File: src/rtl/sna_resp_scheduler.sv
// sna_resp_scheduler
//   Response-path controller for the slave-side network adapter. Arbitrates
//   between the AXI4-Lite R and B channels, captures one response, claims a
//   free virtual channel and sends a two-flit packet (header, tail) into the
//   NoC.
//
// Ports
//   clk, rst_n          clock, asynchronous active-low reset
//   rdata/rvalid/rready AXI read-data channel (rready combinational in IDLE)
//   bresp/bvalid/bready AXI write-response channel (bready combinational in IDLE)
//   pov_addr            destination node, sampled together with the response
//   vc_free             per-VC availability, bit i = VC i free
//   vc_claim            one-hot single-cycle pulse naming the VC taken
//   flit/flit_valid/flit_ready  NoC output; flit[33:32] = 10 header, 01 tail
//   dbg_state           current FSM state: 0 IDLE, 1 ALLOC, 2 HEAD, 3 TAIL
//
// Handshakes: a transfer happens on a rising edge where valid and ready are
// both high. The sender holds its payload stable while valid is high and
// ready is low; ready may depend combinationally on valid.
module sna_resp_scheduler #(
  parameter logic [3:0] SRC_ID = 4'd0
) (
  input  logic        clk,
  input  logic        rst_n,
  input  logic [31:0] rdata,
  input  logic        rvalid,
  output logic        rready,
  input  logic [1:0]  bresp,
  input  logic        bvalid,
  output logic        bready,
  input  logic [3:0]  pov_addr,
  input  logic [7:0]  vc_free,
  output logic [7:0]  vc_claim,
  output logic [33:0] flit,
  output logic        flit_valid,
  input  logic        flit_ready,
  output logic [1:0]  dbg_state
);

  typedef enum logic [1:0] {
    IDLE  = 2'd0,
    ALLOC = 2'd1,
    HEAD  = 2'd2,
    TAIL  = 2'd3
  } state_t;

  state_t      state;
  state_t      state_nxt;

  logic        kind_q;          // 1 = read response, 0 = write response
  logic [31:0] payload_q;
  logic [3:0]  dest_q;
  logic [2:0]  vc_id_q;
  logic        last_grant_b_q;  // 1 when the most recent grant went to B

  logic        grant_r;
  logic        grant_b;
  logic [2:0]  free_idx;
  logic        free_any;

  // Round-robin between R and B: on a tie the channel not granted last wins.
  assign grant_r = rvalid && (!bvalid || last_grant_b_q);
  assign grant_b = bvalid && !grant_r;

  // Lowest-numbered free VC; scanning downward lets the lowest index win.
  always_comb begin
    free_idx = 3'd0;
    for (int i = 7; i >= 0; i--) begin
      if (vc_free[i]) free_idx = 3'(i);
    end
  end
  assign free_any = |vc_free;

  always_comb begin
    state_nxt  = state;
    rready     = 1'b0;
    bready     = 1'b0;
    vc_claim   = 8'h00;
    flit       = 34'd0;
    flit_valid = 1'b0;
    case (state)
      IDLE: begin
        // Gated by rst_n so the ready outputs stay low while reset is held.
        rready = rst_n && grant_r;
        bready = rst_n && grant_b;
        if (grant_r || grant_b) state_nxt = ALLOC;
      end
      ALLOC: begin
        if (free_any) begin
          vc_claim  = 8'b1 << free_idx;
          state_nxt = HEAD;
        end
      end
      HEAD: begin
        flit_valid = 1'b1;
        flit       = {2'b10, vc_id_q, dest_q, SRC_ID, 20'd0, kind_q};
        if (flit_ready) state_nxt = TAIL;
      end
      TAIL: begin
        flit_valid = 1'b1;
        flit       = {2'b01, payload_q};
        if (flit_ready) state_nxt = IDLE;
      end
      default: state_nxt = IDLE;
    endcase
  end

  always_ff @(posedge clk or negedge rst_n) begin
    if (!rst_n) begin
      state          <= IDLE;
      kind_q         <= 1'b0;
      payload_q      <= 32'd0;
      dest_q         <= 4'd0;
      vc_id_q        <= 3'd0;
      last_grant_b_q <= 1'b1;
    end else begin
      state <= state_nxt;
      // Capture happens only on the grant, so later input changes are ignored.
      if (state == IDLE && (grant_r || grant_b)) begin
        kind_q         <= grant_r;
        payload_q      <= grant_r ? rdata : {30'd0, bresp};
        dest_q         <= pov_addr;
        last_grant_b_q <= grant_b;
      end
      if (state == ALLOC && free_any) vc_id_q <= free_idx;
    end
  end

  assign dbg_state = state;

endmodule
File: config.mk
export PLATFORM = asap7
export DESIGN_NAME = sna_resp_scheduler
export DESIGN_NICKNAME = d
export VERILOG_FILES = /design/src/rtl/sna_resp_scheduler.sv
export SDC_FILE = /design/constraint.sdc
export NUM_CORES = 1
export LEC_CHECK = 0
export BUFFER_PORTS_ARGS = -buffer_cell BUFx2_ASAP7_75t_R
export CELL_PAD_IN_SITES_DETAIL_PLACEMENT = 1
export CELL_PAD_IN_SITES_GLOBAL_PLACEMENT = 2
export CORE_MARGIN = 1
export CORE_UTILIZATION = 32
export CORNER = WC
export CTS_CLUSTER_DIAMETER = 40
export CTS_CLUSTER_SIZE = 24
export DETAILED_ROUTE_END_ITERATION = 10
export GPL_TIMING_DRIVEN = 0
export PLACE_DENSITY_LB_ADDON = 0.3
export SLEW_MARGIN = 20
export SYNTH_ARGS = -nofsm -noshare
export SYNTH_HDL_FRONTEND = slang
export SYNTH_SLANG_ARGS = --single-unit
File: constraint.sdc
# times in ps, capacitances in fF
create_clock -name clk -period 460 [get_ports clk]
set_input_delay 23 -clock clk [delete_from_list [all_inputs] [get_ports clk]]
set_output_delay 23 -clock clk [all_outputs]
set_load 2 [all_outputs]
# Yosys cells after proc, flatten, opt, wreduce, memory -nomap -nowiden
# Cells that the tools add are included.
# W data, S select, Z words.
# totals
register_bits,43
output_inout_bits,47
wordCells,48
# op_classes
n_eq_ne,7
shift,1
muxes,20
n_reduce_logical,14
# ops
operator,count
$pmux W34 S2,1
$mux W32,1
$mux W3,8
$mux W8,2
$mux W2,4
$ne A2 B2 Y1 const B,4
$pmux W2 S4,1
$reduce_or A8 Y1,1
$shl A1 B3 Y8 const A,1
$logic_and A1 B1 Y1,6
$eq A2 B2 Y1 const B,2
$reduce_and A4 Y1,1
$mux W1,3
$eq A2 B1 Y1 const B,1
$logic_not A1 Y1,2
$logic_not A2 Y1,1
$logic_or A1 B1 Y1,2
$reduce_or A2 Y1,1

# Longest topological paths before layout
# Gate-level depths: netlist (run 1).
# depth
depth_word,11
ltp_mapped,5

# Worst setup path after synthesis (run 1)
# OpenSTA, ideal clock, no wires.
# synth_path
path_type,register -> register
start,reg state[1] (netlist: dbg_state[1])
end,reg payload_q[0]
t_arrival_ps,297.1
slack_ps,128.8
path_stages_with_launch,6
n_path_buf,1
path_cell_list,DFFASRHQNx1 -> AND2x2 -> OAI21x1 -> BUFx6f -> NAND2x1 -> OA21x2
# synth_between
elab_chain_cells,2
# synth_rtl
item,line_no,rtl
from (decl),47,state_t state;
from (signal assigned),117,state <= state_nxt;
$logic_not A2 Y1,119,if (state == IDLE && (grant_r || grant_b)) begin
$logic_and A1 B1 Y1,119,
to (signal assigned),121,"payload_q <= grant_r ? rdata : {30'd0, bresp};"
to (decl),51,logic [31:0] payload_q;
# No other way between the ends.
# A chain may end at the register's enable or synchronous reset.

# Worst setup path after layout (run 1)
# layout_path
start,reg state[0] (netlist: dbg_state[0])
end,out vc_claim[5]
# layout_between
elab_chain_cells,2
# layout_rtl
item,line_no,rtl
$eq A2 B1 Y1,81,case (state)
$mux W8,81,
to (decl),33,"output logic [7:0] vc_claim,"
# No other way between the ends.

==> load_flow_metrics.sql, run 1 <==
INSERT INTO impl_metrics (metric_group, metric, value, unit) VALUES
('clock_network', 'clock-sinks', '43', ''),
('setup_path', 'path_max_fanout', '5', ''),
('routing', 'top_signal_layer_used', 'M5', ''),
('layout', 'final.fill_count', '800', ''),
('sta', 'setup_violations_final', '0', ''),
('floorplanning', 'starting_density', '0.326', ''),
('routing', 'dr_wl_m4', '64', 'um'),
('setup_path', 'worstPathRequired', '437', 'ps'),
('floorplanning', 'rows', '38', ''),
('global_route', 'first_global_vias', '3217', ''),
('setup_path', 'critPathKind', 'flop to output pin', ''),
('routing', 'drt-initial-drc-count', '50', ''),
('routing', 'via_count', '3108', ''),
('sta', 'setup_repair_after_global_routing_missed_its_margin', 'yes', ''),
('power_and_ir_drop', 'post-layout-total-power', '0.499', 'mW'),
('routing', 'drtPass1Iterations', '3', ''),
('status', 'run_status', 'finished clean', ''),
('clock_network', 'clkLatencyLatePin', '83', 'ps'),
('routing', 'routed_via_density', '5.51', ''),
('layout', 'finalNetCount', '538', ''),
('routing', 'drcViolationCount', '0', ''),
('clock_network', 'clock_path_buffers', '2', ''),
('logic_synthesis', 'synthSimpleGateAreaFrac', '0.183', ''),
('worst_hold_path', 'hold_class', 'input pin to asynchronous set/reset pin', ''),
('logic_synthesis', 'synth_warnings', '1', ''),
('clock_network', 'cts.htree.levels', '2', ''),
('sta', 'hold_violations', '0', ''),
('floorplanning', 'die_height', '12.4', 'um'),
('logic_synthesis', 'netlist-cell-type-count', '25', ''),
('setup_path', 'reg2reg_depth', '5', ''),
('floorplanning', 'floorplan.die.width', '12.4', 'um'),
('routing', 'wl_m3', '456', 'um'),
('logic_synthesis', 'combinational_family_with_the_most_area_after_synthesis', 'compound AO/OA/AOI/OAI gates', ''),
('setup_path', 'end_kind', 'output pin', ''),
('power_and_ir_drop', 'leakagePower', '597', 'nW'),
('setup_path', 'worst_ep_arrival', '426', 'ps'),
('clock_network', 'cts-buffers-inserted', '5', ''),
('power_and_ir_drop', 'pwr_density', '9250', 'mW/mm^2'),
('setup_path', 'critical_path.reg2reg.startpoint', 'dbg_state[0]$_DFFE_PN0P_', ''),
('logic_synthesis', 'synth_seq_cells', '43', ''),
('layout', 'antennaDiodeCount', '0', ''),
('layout', 'final_util', '0.510', ''),
('routing', 'wl_per_cell', '1.60', 'um'),
('setup_path', 'critical_path.reg2reg.endpoint', 'dest_q[3]$_DFFE_PN0P_', ''),
('routing', 'ant_nets', '0', ''),
('logic_synthesis', 'yosys.area_share.adder', '0', ''),
('clock_network', 'clockRootBuffer', 'BUFx2', ''),
('logic_synthesis', 'post_synth_instance_area', '34.5', 'um^2'),
('clock_network', 'path_clk_slew', '62', 'ps'),
('placed_design', 'io_buffer_count', '96', ''),
('logic_synthesis', 'post_synth.cell_area_avg', '0.141', 'um^2'),
('layout', 'syn2layout_area_growth', '56.5', '%'),
('floorplanning', 'fp.dieArea', '153', 'um^2'),
('logic_synthesis', 'synth_compound_gate_area_share', '0.231', ''),
('global_route', 'grt_max_degree', '44', ''),
('sta', 'final_min_period_over_clock_period', '0.976', ''),
('power_and_ir_drop', 'vdd.ir_drop.worst', '3110', 'uV'),
('routing', 'wl', '902', 'um'),
('layout', 'layout_commonest_cell', 'BUFx2', ''),
('sta', 'timing_worst_slew_pin_value', '132', 'ps'),
('sta', 'holdWs', '1.57', 'ps'),
('placed_design', 'gp_routability_congestion', '0.509', ''),
('sta', 'fin_max_slew_vios', '0', ''),
('floorplanning', 'ioPinCount', '98', ''),
('placed_design', 'place_hpwl', '637', 'um'),
('setup_path', 'nature_of_the_critical_path_startpoint', 'flop', ''),
('logic_synthesis', 'synth_sequential_area_ratio', '0.473', ''),
('sta', 'fin_worst_skew', '9.16', 'ps'),
('layout', 'final_layout_size_suffix_gt1_frac', '0.627', ''),
('logic_synthesis', 'yosys.area.top_type_share', '0.473', ''),
('sta', 'final.min_clock_period', '449', 'ps');
## cell type report
type	instances	area (um^2)	share of cell area
timing repair buffer	193	14.4	0.267
tie	43	1.88	0.0349
tap	76	2.22	0.0411
sequential	43	16.3	0.302
buffer	22	2.06	0.0381
multi-input combinational	136	14.6	0.271
inverter	43	1.90	0.0351
clock inverter	2	0.146	0.00270
clock buffer	6	0.437	0.00811
## worst max-delay path: stages (launching register included)
cell         delay (ps)
DFFASRHQNx1         130
INVx2                40
AND2x4               36
AND4x2               63
AND3x1               43
BUFx3                30
## through the flow
stage,instance area (um^2),TNS [ps],setup WS [ps],std cells
3_5_place_dp,45.5,0,68.3,459
5_1_grt,53.9,-23.4,-7.50,564
3_3_place_gp,45.5,0,71.8,459
2_1_floorplan,36.3,0,129,287
6_report,53.9,0,11.2,564
4_1_cts,52.1,-1.00,-1.00,547
## per-layer routing
metal | vias up | track usage
M1 | 1240 | -
M2 | 1666 | 0.149
M3 | 142 | 0.157
M4 | 60 | 0.0258
M5 | 0 | 0.0278
M6 | 0 | 0
M7 | - | 0
## cell usage after synthesis (all sizes together)
| master | n |
|---|---|
| OR2 | 1 |
| AOI21 | 2 |
| OA21 | 9 |
| XNOR2 | 1 |
| INV | 43 |
| TIEHI | 1 |
| DFFASRHQN | 43 |
| AO22 | 31 |
| NOR2 | 6 |
| AND3 | 10 |
| OR4 | 2 |
| BUF | 22 |
| AOI22 | 1 |
| OR3 | 3 |
| NAND2 | 17 |
| AND4 | 4 |
| AND2 | 28 |
| AO21 | 10 |
| OAI21 | 1 |
| OA211 | 10 |
## registers in the layout (all words and copies together), names as in the netlist
register and flops:
payload_q 32, vc_id_q 3, dbg_state 2, last_grant_b_q 1, kind_q 1, dest_q 4
## worst max-delay path by stage
stage               cells after the start  slack, ps                  endpoint                startpoint
CTS                                     5         -1                    rready  dbg_state[0]$_DFFE_PN0P_
global route                            5         -8               vc_claim[4]  dbg_state[0]$_DFFE_PN0P_
detailed placement                      5         68                    rready  dbg_state[1]$_DFFE_PN0P_
finish                                  5         11               vc_claim[5]  dbg_state[0]$_DFFE_PN0P_
floorplan                               5        129  payload_q[0]$_DFFE_PN0P_  dbg_state[1]$_DFFE_PN0P_
global placement                        5         72                   flit[2]  dbg_state[0]$_DFFE_PN0P_
## what timing repair did
| item | 4_1_cts | 5_1_grt |
|---|---|---|
| hold buffers | 78 | 9 |
| endpoints found under the setup margin | 26 | 29 |
| hold endpoints to repair | 82 | 9 |
| setup buffers | 2 | 8 |
| pin swaps | 1 | 5 |
| gates cloned | 0 | 0 |
## power by group
| group | leakage [nW] | switching [mW] | internal, mW | total [mW] |
|---|---|---|---|---|
| logic | 494 | 0.131 | 0.164 | 0.295 |
| clock network | 7.78 | 0.0281 | 0.0119 | 0.0400 |
| registers | 95.9 | 0.0183 | 0.145 | 0.164 |
| total | 597 | 0.177 | 0.321 | 0.499 |
## cell families (layout without fill, tap and decap cells)
kind of cell	Yosys count	count (layout)
buffers and inverters	65	266
AO/OA/AOI/OAI	64	64
flip-flops	43	43
other	1	43
XOR/XNOR	1	1
AND/OR/NAND/NOR	71	71
Note: power is estimated with default switching activity, not from simulation.
==> run 2, diff against run 1 <==
Settings changed: REMOVE_ABC_BUFFERS set to 1.
Clock period 460 ps to 470 ps, I/O delays scaled along.
==> run 2 against run 1 <==
Effect of this change:
- die area did not move
- sequential power decreased by 2%
- global-route usage increased by 0.49 points
- sequential cell count did not move
- setup slack improved by 6.6 ps
- critical path depth up 1
- final cell count decreased by 3.0%
- clock power is 12% higher
- clock-buffer cell count increased by 2
- largest power group unchanged
==> load_flow_metrics.sql, run 2 (same netlist as run 1, synthesis figures left out) <==
INSERT INTO impl_metrics (metric_group, metric, value, unit) VALUES
('status', 'run_status', 'finished clean', ''),
('clock_network', 'clock_path_buffers', '2', ''),
('setup_path', 'path_max_fanout', '16', ''),
('floorplanning', 'rows', '38', ''),
('sta', 'slew-limit-headroom', '0.586', ''),
('worst_hold_path', 'hold_class', 'input pin to flop', ''),
('sta', 'hold_violations', '0', ''),
('clock_network', 'clkLatencyLatePin', '81', 'ps'),
('setup_path', 'end_kind', 'output pin', ''),
('routing', 'routed_via_density', '5.63', ''),
('routing', 'ant_nets', '0', ''),
('setup_path', 'critical_path.cell_chain', 'BUFx6f -> AND2x4 -> AND3x4 -> BUFx12f -> AND2x2 -> BUFx2', ''),
('global_route', 'grt_usage', '0.0785', ''),
('sta', 'fmax', '2.21', 'GHz'),
('global_route', 'grt_max_degree', '43', ''),
('layout', 'layout_commonest_cell', 'BUFx2', ''),
('setup_path', 'critical_path.reg2reg.startpoint', 'dbg_state[0]$_DFFE_PN0P_', ''),
('floorplanning', 'die_height', '12.4', 'um'),
('layout', 'syn2layout_area_growth', '54.5', '%'),
('layout', 'final_cell_mix', 'BUFx2, DFFASRHQNx1, TIEHIx1, INVx1, AO22x2', ''),
('layout', 'final.fill_count', '788', ''),
('floorplanning', 'ioPinCount', '98', ''),
('global_route', 'global_route_wire_length_before_repair', '1.53', 'mm'),
('layout', 'finalNetCount', '521', ''),
('sta', 'final.min_clock_period', '452', 'ps'),
('setup_path', 'worst_path_max_delay_cell', 'DFFASRHQNx1', ''),
('layout', 'largest_registers', 'payload_q (32), dest_q (4), vc_id_q (3)', ''),
('floorplanning', 'starting_density', '0.326', ''),
('worst_hold_path', 'hold_start', 'vc_free[5]', ''),
('floorplanning', 'floorplan.die.width', '12.4', 'um'),
('sta', 'final_min_period_over_clock_period', '0.962', ''),
('run', 'max-cap-violations', '0', ''),
('routing', 'wl', '952', 'um'),
('global_route', 'first_global_vias', '3153', ''),
('setup_path', 'critPathKind', 'flop to output pin', ''),
('power_and_ir_drop', 'clock_share_of_power', '0.093', ''),
('sta', 'holdWs', '11.6', 'ps'),
('sta', 'timing_worst_slew_pin_value', '132', 'ps'),
('power_and_ir_drop', 'post-layout-total-power', '0.486', 'mW'),
('setup_path', 'worstPathRequired', '447', 'ps'),
('setup_path', 'nature_of_the_critical_path_startpoint', 'flop', ''),
('layout', 'largest_register_ffs', '32', ''),
('power_and_ir_drop', 'power_frac_comb', '0.579', ''),
('worst_hold_path', 'timing.hold.worst_path_depth', '4', ''),
('clock_network', 'clockRootBuffer', 'BUFx2', ''),
('power_and_ir_drop', 'power_switching_share', '0.352', ''),
('setup_path', 'worst_ep_arrival', '429', 'ps'),
('floorplanning', 'placeableCoreArea', '106', 'um^2'),
('setup_path', 'crit_path_max_incr_delay', '119', 'ps'),
('floorplanning', 'fp.dieArea', '153', 'um^2'),
('placed_design', 'place_hpwl', '650', 'um'),
('layout', 'final_layout_size_suffix_gt1_frac', '0.614', ''),
('clock_network', 'cts.htree.levels', '2', ''),
('clock_network', 'clock-sinks', '43', ''),
('clock_network', 'tritoncts_clock_tree', 'built', ''),
('setup_path', 'timing.critical_path.buf_inv', '3', ''),
('setup_path', 'timing.critical_path.max_delay_family', 'flip-flops', ''),
('placed_design', 'gp_routability_congestion', '0.485', ''),
('layout', 'antennaDiodeCount', '0', ''),
('routing', 'drcViolationCount', '0', ''),
('power_and_ir_drop', 'leakagePower', '597', 'nW'),
('routing', 'via_count', '3077', ''),
('routing', 'wl_per_cell', '1.74', 'um'),
('setup_path', 'reg2reg_depth', '9', ''),
('sta', 'setup_repair_after_global_routing_missed_its_margin', 'yes', ''),
('power_and_ir_drop', 'int_power', '0.314', 'mW'),
('power_and_ir_drop', 'vdd.ir_drop.worst', '3490', 'uV'),
('placed_design', 'io_buffer_count', '97', ''),
('setup_path', 'critical_path.reg2reg.endpoint', 'dest_q[3]$_DFFE_PN0P_', ''),
('power_and_ir_drop', 'net_sw_power', '0.171', 'mW'),
('power_and_ir_drop', 'p_seq_frac', '0.328', ''),
('sta', 'fin_max_slew_vios', '0', ''),
('global_route', 'globalRoute.totalOverflow', '0', ''),
('worst_hold_path', 'timing.hold.worst_endpoint', 'vc_id_q[1]$_DFFE_PN0P_', ''),
('layout', 'max_flop_register', 'payload_q', ''),
('sta', 'setup_violations_final', '0', ''),
('sta', 'fin_worst_skew', '7.05', 'ps'),
('routing', 'drtPass1Iterations', '2', ''),
('routing', 'drt-initial-drc-count', '35', ''),
('power_and_ir_drop', 'pwr_density', '9120', 'mW/mm^2'),
('clock_network', 'path_clk_slew', '56', 'ps'),
('setup_path', 'worst-r2r-setup-slack', '26', 'ps'),
('clock_network', 'cts-buffers-inserted', '5', '');
==> run 2: cell count changes in the layout (fill, tap and decap cells not counted), moves of 2 or more <==
cell	before	now
BUFx6f	7	9
BUFx4f	2	4
BUFx3	11	4
BUFx2	201	187
==> run 2: worst register-to-register path, delay by kind of cell (launching register included) <==
kind                   cells  stage delay, ps
and+or+nand+nor            2              56
buffers and inverters      5             196
DFF                        1             112
AOI/OAI and AO/OA          2              54
==> run 2: cell type report <==
class,instances,area [um^2],share of cell area
sequential,43,16.3,0.306
inverter,43,1.91,0.0359
tie,43,1.88,0.0353
timing repair buffer,198,15.5,0.291
tap,76,2.22,0.0416
clock buffer,8,0.714,0.0134
multi-input combinational,136,14.7,0.276
==> run 2: power by group through the flow <==
stage	combinational, mW	clock (mW)	sequential [mW]
6_report	0.281	0.0450	0.160
5_1_grt	0.298	0.0489	0.162
4_1_cts	0.284	0.0469	0.159
3_5_place_dp	0.258	0	0.164
3_3_place_gp	0.230	0	0.170
2_1_floorplan	0.167	0	0.167
==> run 2: worst max-delay path by stage <==
stage                                         from                   endpoint  slack (ps)  depth (start not counted)
after floorplan           dbg_state[0]$_DFFE_PN0P_  payload_q[10]$_DFFE_PN0P_         -44                          3
after global placement    dbg_state[0]$_DFFE_PN0P_                     rready        -169                          4
after detailed placement  dbg_state[0]$_DFFE_PN0P_   payload_q[4]$_DFFE_PN0P_         -43                          9
after CTS                 dbg_state[0]$_DFFE_PN0P_                vc_claim[5]           3                          7
final                     dbg_state[0]$_DFFE_PN0P_                     rready          18                          6
after global routing      dbg_state[0]$_DFFE_PN0P_                     rready          -3                          6
==> run 2: timing repair <==
action | 4_1_cts | 5_1_grt
hold buffers | 80 | 0
cloned | 0 | 0
endpoints found under the setup margin | 43 | 13
endpoints found under the hold margin | 80 | 0
setup buffers | 7 | 1
pin swaps | 2 | 0
==> run 2: layer usage <==
metal  wire (um)  GRT usage  vias to the layer above  share of wire
M2           361      0.169                     1652           0.38
M6             0          0                        0              0
M5            52     0.0278                        0          0.055
M4            86     0.0274                       55          0.090
M3           452      0.160                      164           0.47
M1             -          -                     1206              -
M7             0          0                        -              0
==> run 2: per-stage QoR <==
| step | setup WS [ps] | setup TNS (ps) | utilization | instance area (um^2) | cells |
|---|---|---|---|---|---|
| floorplan | -44.3 | -1585 | - | 34.5 | 265 |
| global placement | -169 | -8036 | 0.414 | 43.8 | 438 |
| detailed placement | -43.0 | -504 | 0.433 | 45.8 | 454 |
| CTS | 3.40 | 0 | 0.503 | 53.3 | 547 |
| global route | -3.46 | -3.46 | 0.503 | 53.3 | 547 |
| finish | 17.9 | 0 | 0.503 | 53.3 | 547 |
==> run 3, diff against run 2 <==
Settings changed: ABC_AREA set to 1, CORE_UTILIZATION 32 to 33, CTS_BUF_LIST set to BUFx8_ASAP7_75t_R.
==> run 3 against run 2 <==
Effect of this change:
- register-to-register slack gained 40 ps
- synthesized cell count grew 1.2%
- clock-buffer cell count shrank 3
- sequential cell count is the same
- critical endpoint unchanged
- largest cell class unchanged
==> load_flow_metrics.sql, run 3 <==
INSERT INTO impl_metrics (metric_group, metric, value, unit) VALUES
('clock_network', 'clkLatencyLatePin', '68', 'ps'),
('logic_synthesis', 'most_instantiated_library_cell_after_synthesis', 'INVx1', ''),
('global_route', 'global_route_wire_length_before_repair', '1.32', 'mm'),
('power_and_ir_drop', 'leakagePower', '542', 'nW'),
('logic_synthesis', 'synth_sequential_area_ratio', '0.460', ''),
('sta', 'worst_slack', '23.8', 'ps'),
('layout', 'finalNetCount', '478', ''),
('placed_design', 'preCtsSetupSlack', '18.7', 'ps'),
('setup_path', 'worst_path_max_delay_cell', 'DFFASRHQNx1', ''),
('logic_synthesis', 'ys_top_cells_by_count', 'INVx1, DFFASRHQNx1, AO22x2, AND2x2, NOR2x1', ''),
('setup_path', 'crit_path_max_incr_delay', '103', 'ps'),
('global_route', 'first_global_vias', '2841', ''),
('clock_network', 'clock-sinks', '43', ''),
('logic_synthesis', 'post_synth.cell_area_avg', '0.143', 'um^2'),
('placed_design', 'place_hpwl', '609', 'um'),
('floorplanning', 'ioPinCount', '98', ''),
('logic_synthesis', 'synth_seq_cells', '43', ''),
('clock_network', 'cts-buffers-inserted', '5', ''),
('setup_path', 'worstPathRequired', '447', 'ps'),
('layout', 'final_cell_mix', 'BUFx2, INVx1, DFFASRHQNx1, TIEHIx1, AO22x2', ''),
('setup_path', 'critPathKind', 'flop to output pin', ''),
('placed_design', 'io_buffer_count', '97', ''),
('layout', 'final_layout_size_suffix_gt1_frac', '0.528', ''),
('setup_path', 'nature_of_the_critical_path_startpoint', 'flop', ''),
('power_and_ir_drop', 'net_sw_power', '0.148', 'mW'),
('routing', 'routed_via_density', '5.51', ''),
('sta', 'hold_violations', '0', ''),
('logic_synthesis', 'synth_top_flop_cell', 'DFFASRHQNx1', ''),
('layout', 'largest_registers', 'payload_q (32), dest_q (4), vc_id_q (3)', ''),
('power_and_ir_drop', 'p_seq_frac', '0.333', ''),
('sta', 'fin_max_slew_vios', '0', ''),
('power_and_ir_drop', 'post-layout-total-power', '0.398', 'mW'),
('power_and_ir_drop', 'vdd.ir_drop.worst', '2420', 'uV'),
('status', 'run_status', 'finished clean', ''),
('routing', 'drt-initial-drc-count', '33', ''),
('power_and_ir_drop', 'power_switching_share', '0.371', ''),
('setup_path', 'path_max_fanout', '9', ''),
('placed_design', 'place.detailed.instances', '457', ''),
('routing', 'wl', '818', 'um'),
('setup_path', 'worst_ep_arrival', '423', 'ps'),
('layout', 'layout_commonest_cell', 'BUFx2', ''),
('clock_network', 'tritoncts_clock_tree', 'built', ''),
('power_and_ir_drop', 'pwr_density', '7990', 'mW/mm^2'),
('setup_path', 'critical_path.cell_chain', 'NAND2x1 -> NAND2x1 -> NOR2x2 -> BUFx6f -> BUFx6f -> AND2x2 -> BUFx2', ''),
('layout', 'syn2layout_area_growth', '40.7', '%'),
('logic_synthesis', 'yosysTopAreaCell', 'DFFASRHQNx1', ''),
('power_and_ir_drop', 'power_frac_comb', '0.526', ''),
('logic_synthesis', 'synthTopCellsByArea', 'DFFASRHQNx1, AO22x2, AND2x2', ''),
('sta', 'timing_worst_slew_pin_value', '209', 'ps'),
('worst_hold_path', 'hold_class', 'input pin to flop', ''),
('routing', 'via_count', '2776', ''),
('layout', 'fin_cells', '504', ''),
('routing', 'drcViolationCount', '0', ''),
('routing', 'drtPass1Iterations', '2', ''),
('sta', 'fin_worst_skew', '3.06', 'ps'),
('clock_network', 'clockRootBuffer', 'BUFx8', ''),
('logic_synthesis', 'synth_warnings', '1', ''),
('layout', 'largest_register_ffs', '32', ''),
('placed_design', 'gp_routability_congestion', '0.508', ''),
('sta', 'final_min_period_over_clock_period', '0.949', ''),
('global_route', 'grt_usage', '0.0663', ''),
('run', 'max-cap-violations', '0', ''),
('layout', 'max_flop_register', 'payload_q', ''),
('floorplanning', 'die_height', '12.4', 'um'),
('sta', 'final.min_clock_period', '446', 'ps'),
('routing', 'wl_per_cell', '1.62', 'um'),
('floorplanning', 'fp.dieArea', '153', 'um^2'),
('global_route', 'grt_max_degree', '46', ''),
('clock_network', 'cts.htree.levels', '2', ''),
('logic_synthesis', 'async_reset_ff_frac', '1.00', ''),
('logic_synthesis', 'yosys.area.top_type_share', '0.460', ''),
('layout', 'antennaDiodeCount', '0', ''),
('floorplanning', 'rows', '38', ''),
('sta', 'fmax', '2.24', 'GHz'),
('global_route', 'globalRoute.totalOverflow', '0', ''),
('routing', 'ant_nets', '0', ''),
('logic_synthesis', 'netlist-cell-type-count', '25', ''),
('sta', 'setup_repair_after_global_routing_missed_its_margin', 'no', ''),
('floorplanning', 'starting_density', '0.335', ''),
('sta', 'setup_violations_final', '0', ''),
('logic_synthesis', 'post_synth_instance_area', '35.5', 'um^2'),
('setup_path', 'end_kind', 'output pin', ''),
('power_and_ir_drop', 'clock_share_of_power', '0.142', ''),
('sta', 'slew-limit-headroom', '0.346', ''),
('power_and_ir_drop', 'int_power', '0.250', 'mW'),
('logic_synthesis', 'synth_cells', '248', ''),
('floorplanning', 'placeableCoreArea', '106', 'um^2'),
('clock_network', 'path_clk_slew', '24', 'ps'),
('clock_network', 'clock_path_buffers', '2', ''),
('floorplanning', 'floorplan.die.width', '12.4', 'um');
-- run 3: area by class of cell --
type                            count  area [um^2]
Sequential cell                    43         16.3
Tap cell                           76         2.22
Clock inverter                      3        0.146
Tie cell                           43         1.88
Multi-Input combinational cell    132         14.8
Timing Repair Buffer              143         10.9
Fill cell                         774         55.9
Clock buffer                        5        0.875
Inverter                           59         2.70
-- run 3: final timing paths --
| kind | from | to | slack (ps) | cells past startpoint |
|---|---|---|---|---|
| setup / recovery | last_grant_b_q$_DFFE_PN1P_ | rready | 24 | 7 |
| hold / removal | rdata[8] | payload_q[8]$_DFFE_PN0P_ | 10 | 3 |
| setup reg to reg | dbg_state[0]$_DFFE_PN0P_ | payload_q[0]$_DFFE_PN0P_ | 66 | 5 |
| hold reg to reg | payload_q[6]$_DFFE_PN0P_ | payload_q[6]$_DFFE_PN0P_ | 103 | 2 |
| max in group asynchronous | rst_n | last_grant_b_q$_DFFE_PN1P_ | 360 | 2 |
| min in group asynchronous | rst_n | payload_q[18]$_DFFE_PN0P_ | 14 | 2 |
-- run 3: power groups by stage --
stage	sequential (mW)	combinational, mW	clock (mW)
2_1_floorplan	0.136	0.137	0
3_3_place_gp	0.138	0.188	0
3_5_place_dp	0.138	0.198	0
4_1_cts	0.134	0.207	0.0579
5_1_grt	0.134	0.223	0.0602
6_report	0.132	0.209	0.0564
-- run 3: routing by layer --
layer,track usage,up-vias,routed length [um]
M1,-,1099,-
M7,0,-,0
M5,0.0210,0,38
M6,0,0,0
M2,0.154,1465,337
M3,0.125,160,366
M4,0.0266,52,75
-- run 3: cells by family (layout without fill, tap and decap cells) --
| kind of cell | count (synthesis) | count (layout) | share of synthesized area |
|---|---|---|---|
| simple gates | 66 | 66 | 0.180 |
| compound gates | 66 | 66 | 0.237 |
| buf+inv | 72 | 210 | 0.122 |
| flops | 43 | 43 | 0.460 |
| other cells | 1 | 43 | 0.00123 |
-- run 3: worst max-delay path, delay by kind of cell, from the launching register on --
kind                   cells  cell delay [ps]
and+or+nand+nor            4              147
DFF                        1              103
buffers and inverters      3              101
-- run 3: through the flow --
stage	hold slack, ps	util	instance area [um^2]	setup TNS, ps
final	9.81	0.471	49.9	0
after global routing	6.99	0.471	49.9	0
after CTS	8.52	0.469	49.7	0
after detailed placement	58.2	0.433	45.9	0
after global placement	58.0	0.425	45.0	-275
after floorplan	-19.3	-	35.7	0
-- run 3: what timing repair did --
item	4_1_cts	5_1_grt
setup buffers	2	1
cloned	0	0
setup endpoints to repair	14	11
resized for setup	0	1
hold endpoints to repair	77	0
hold buffers	36	0
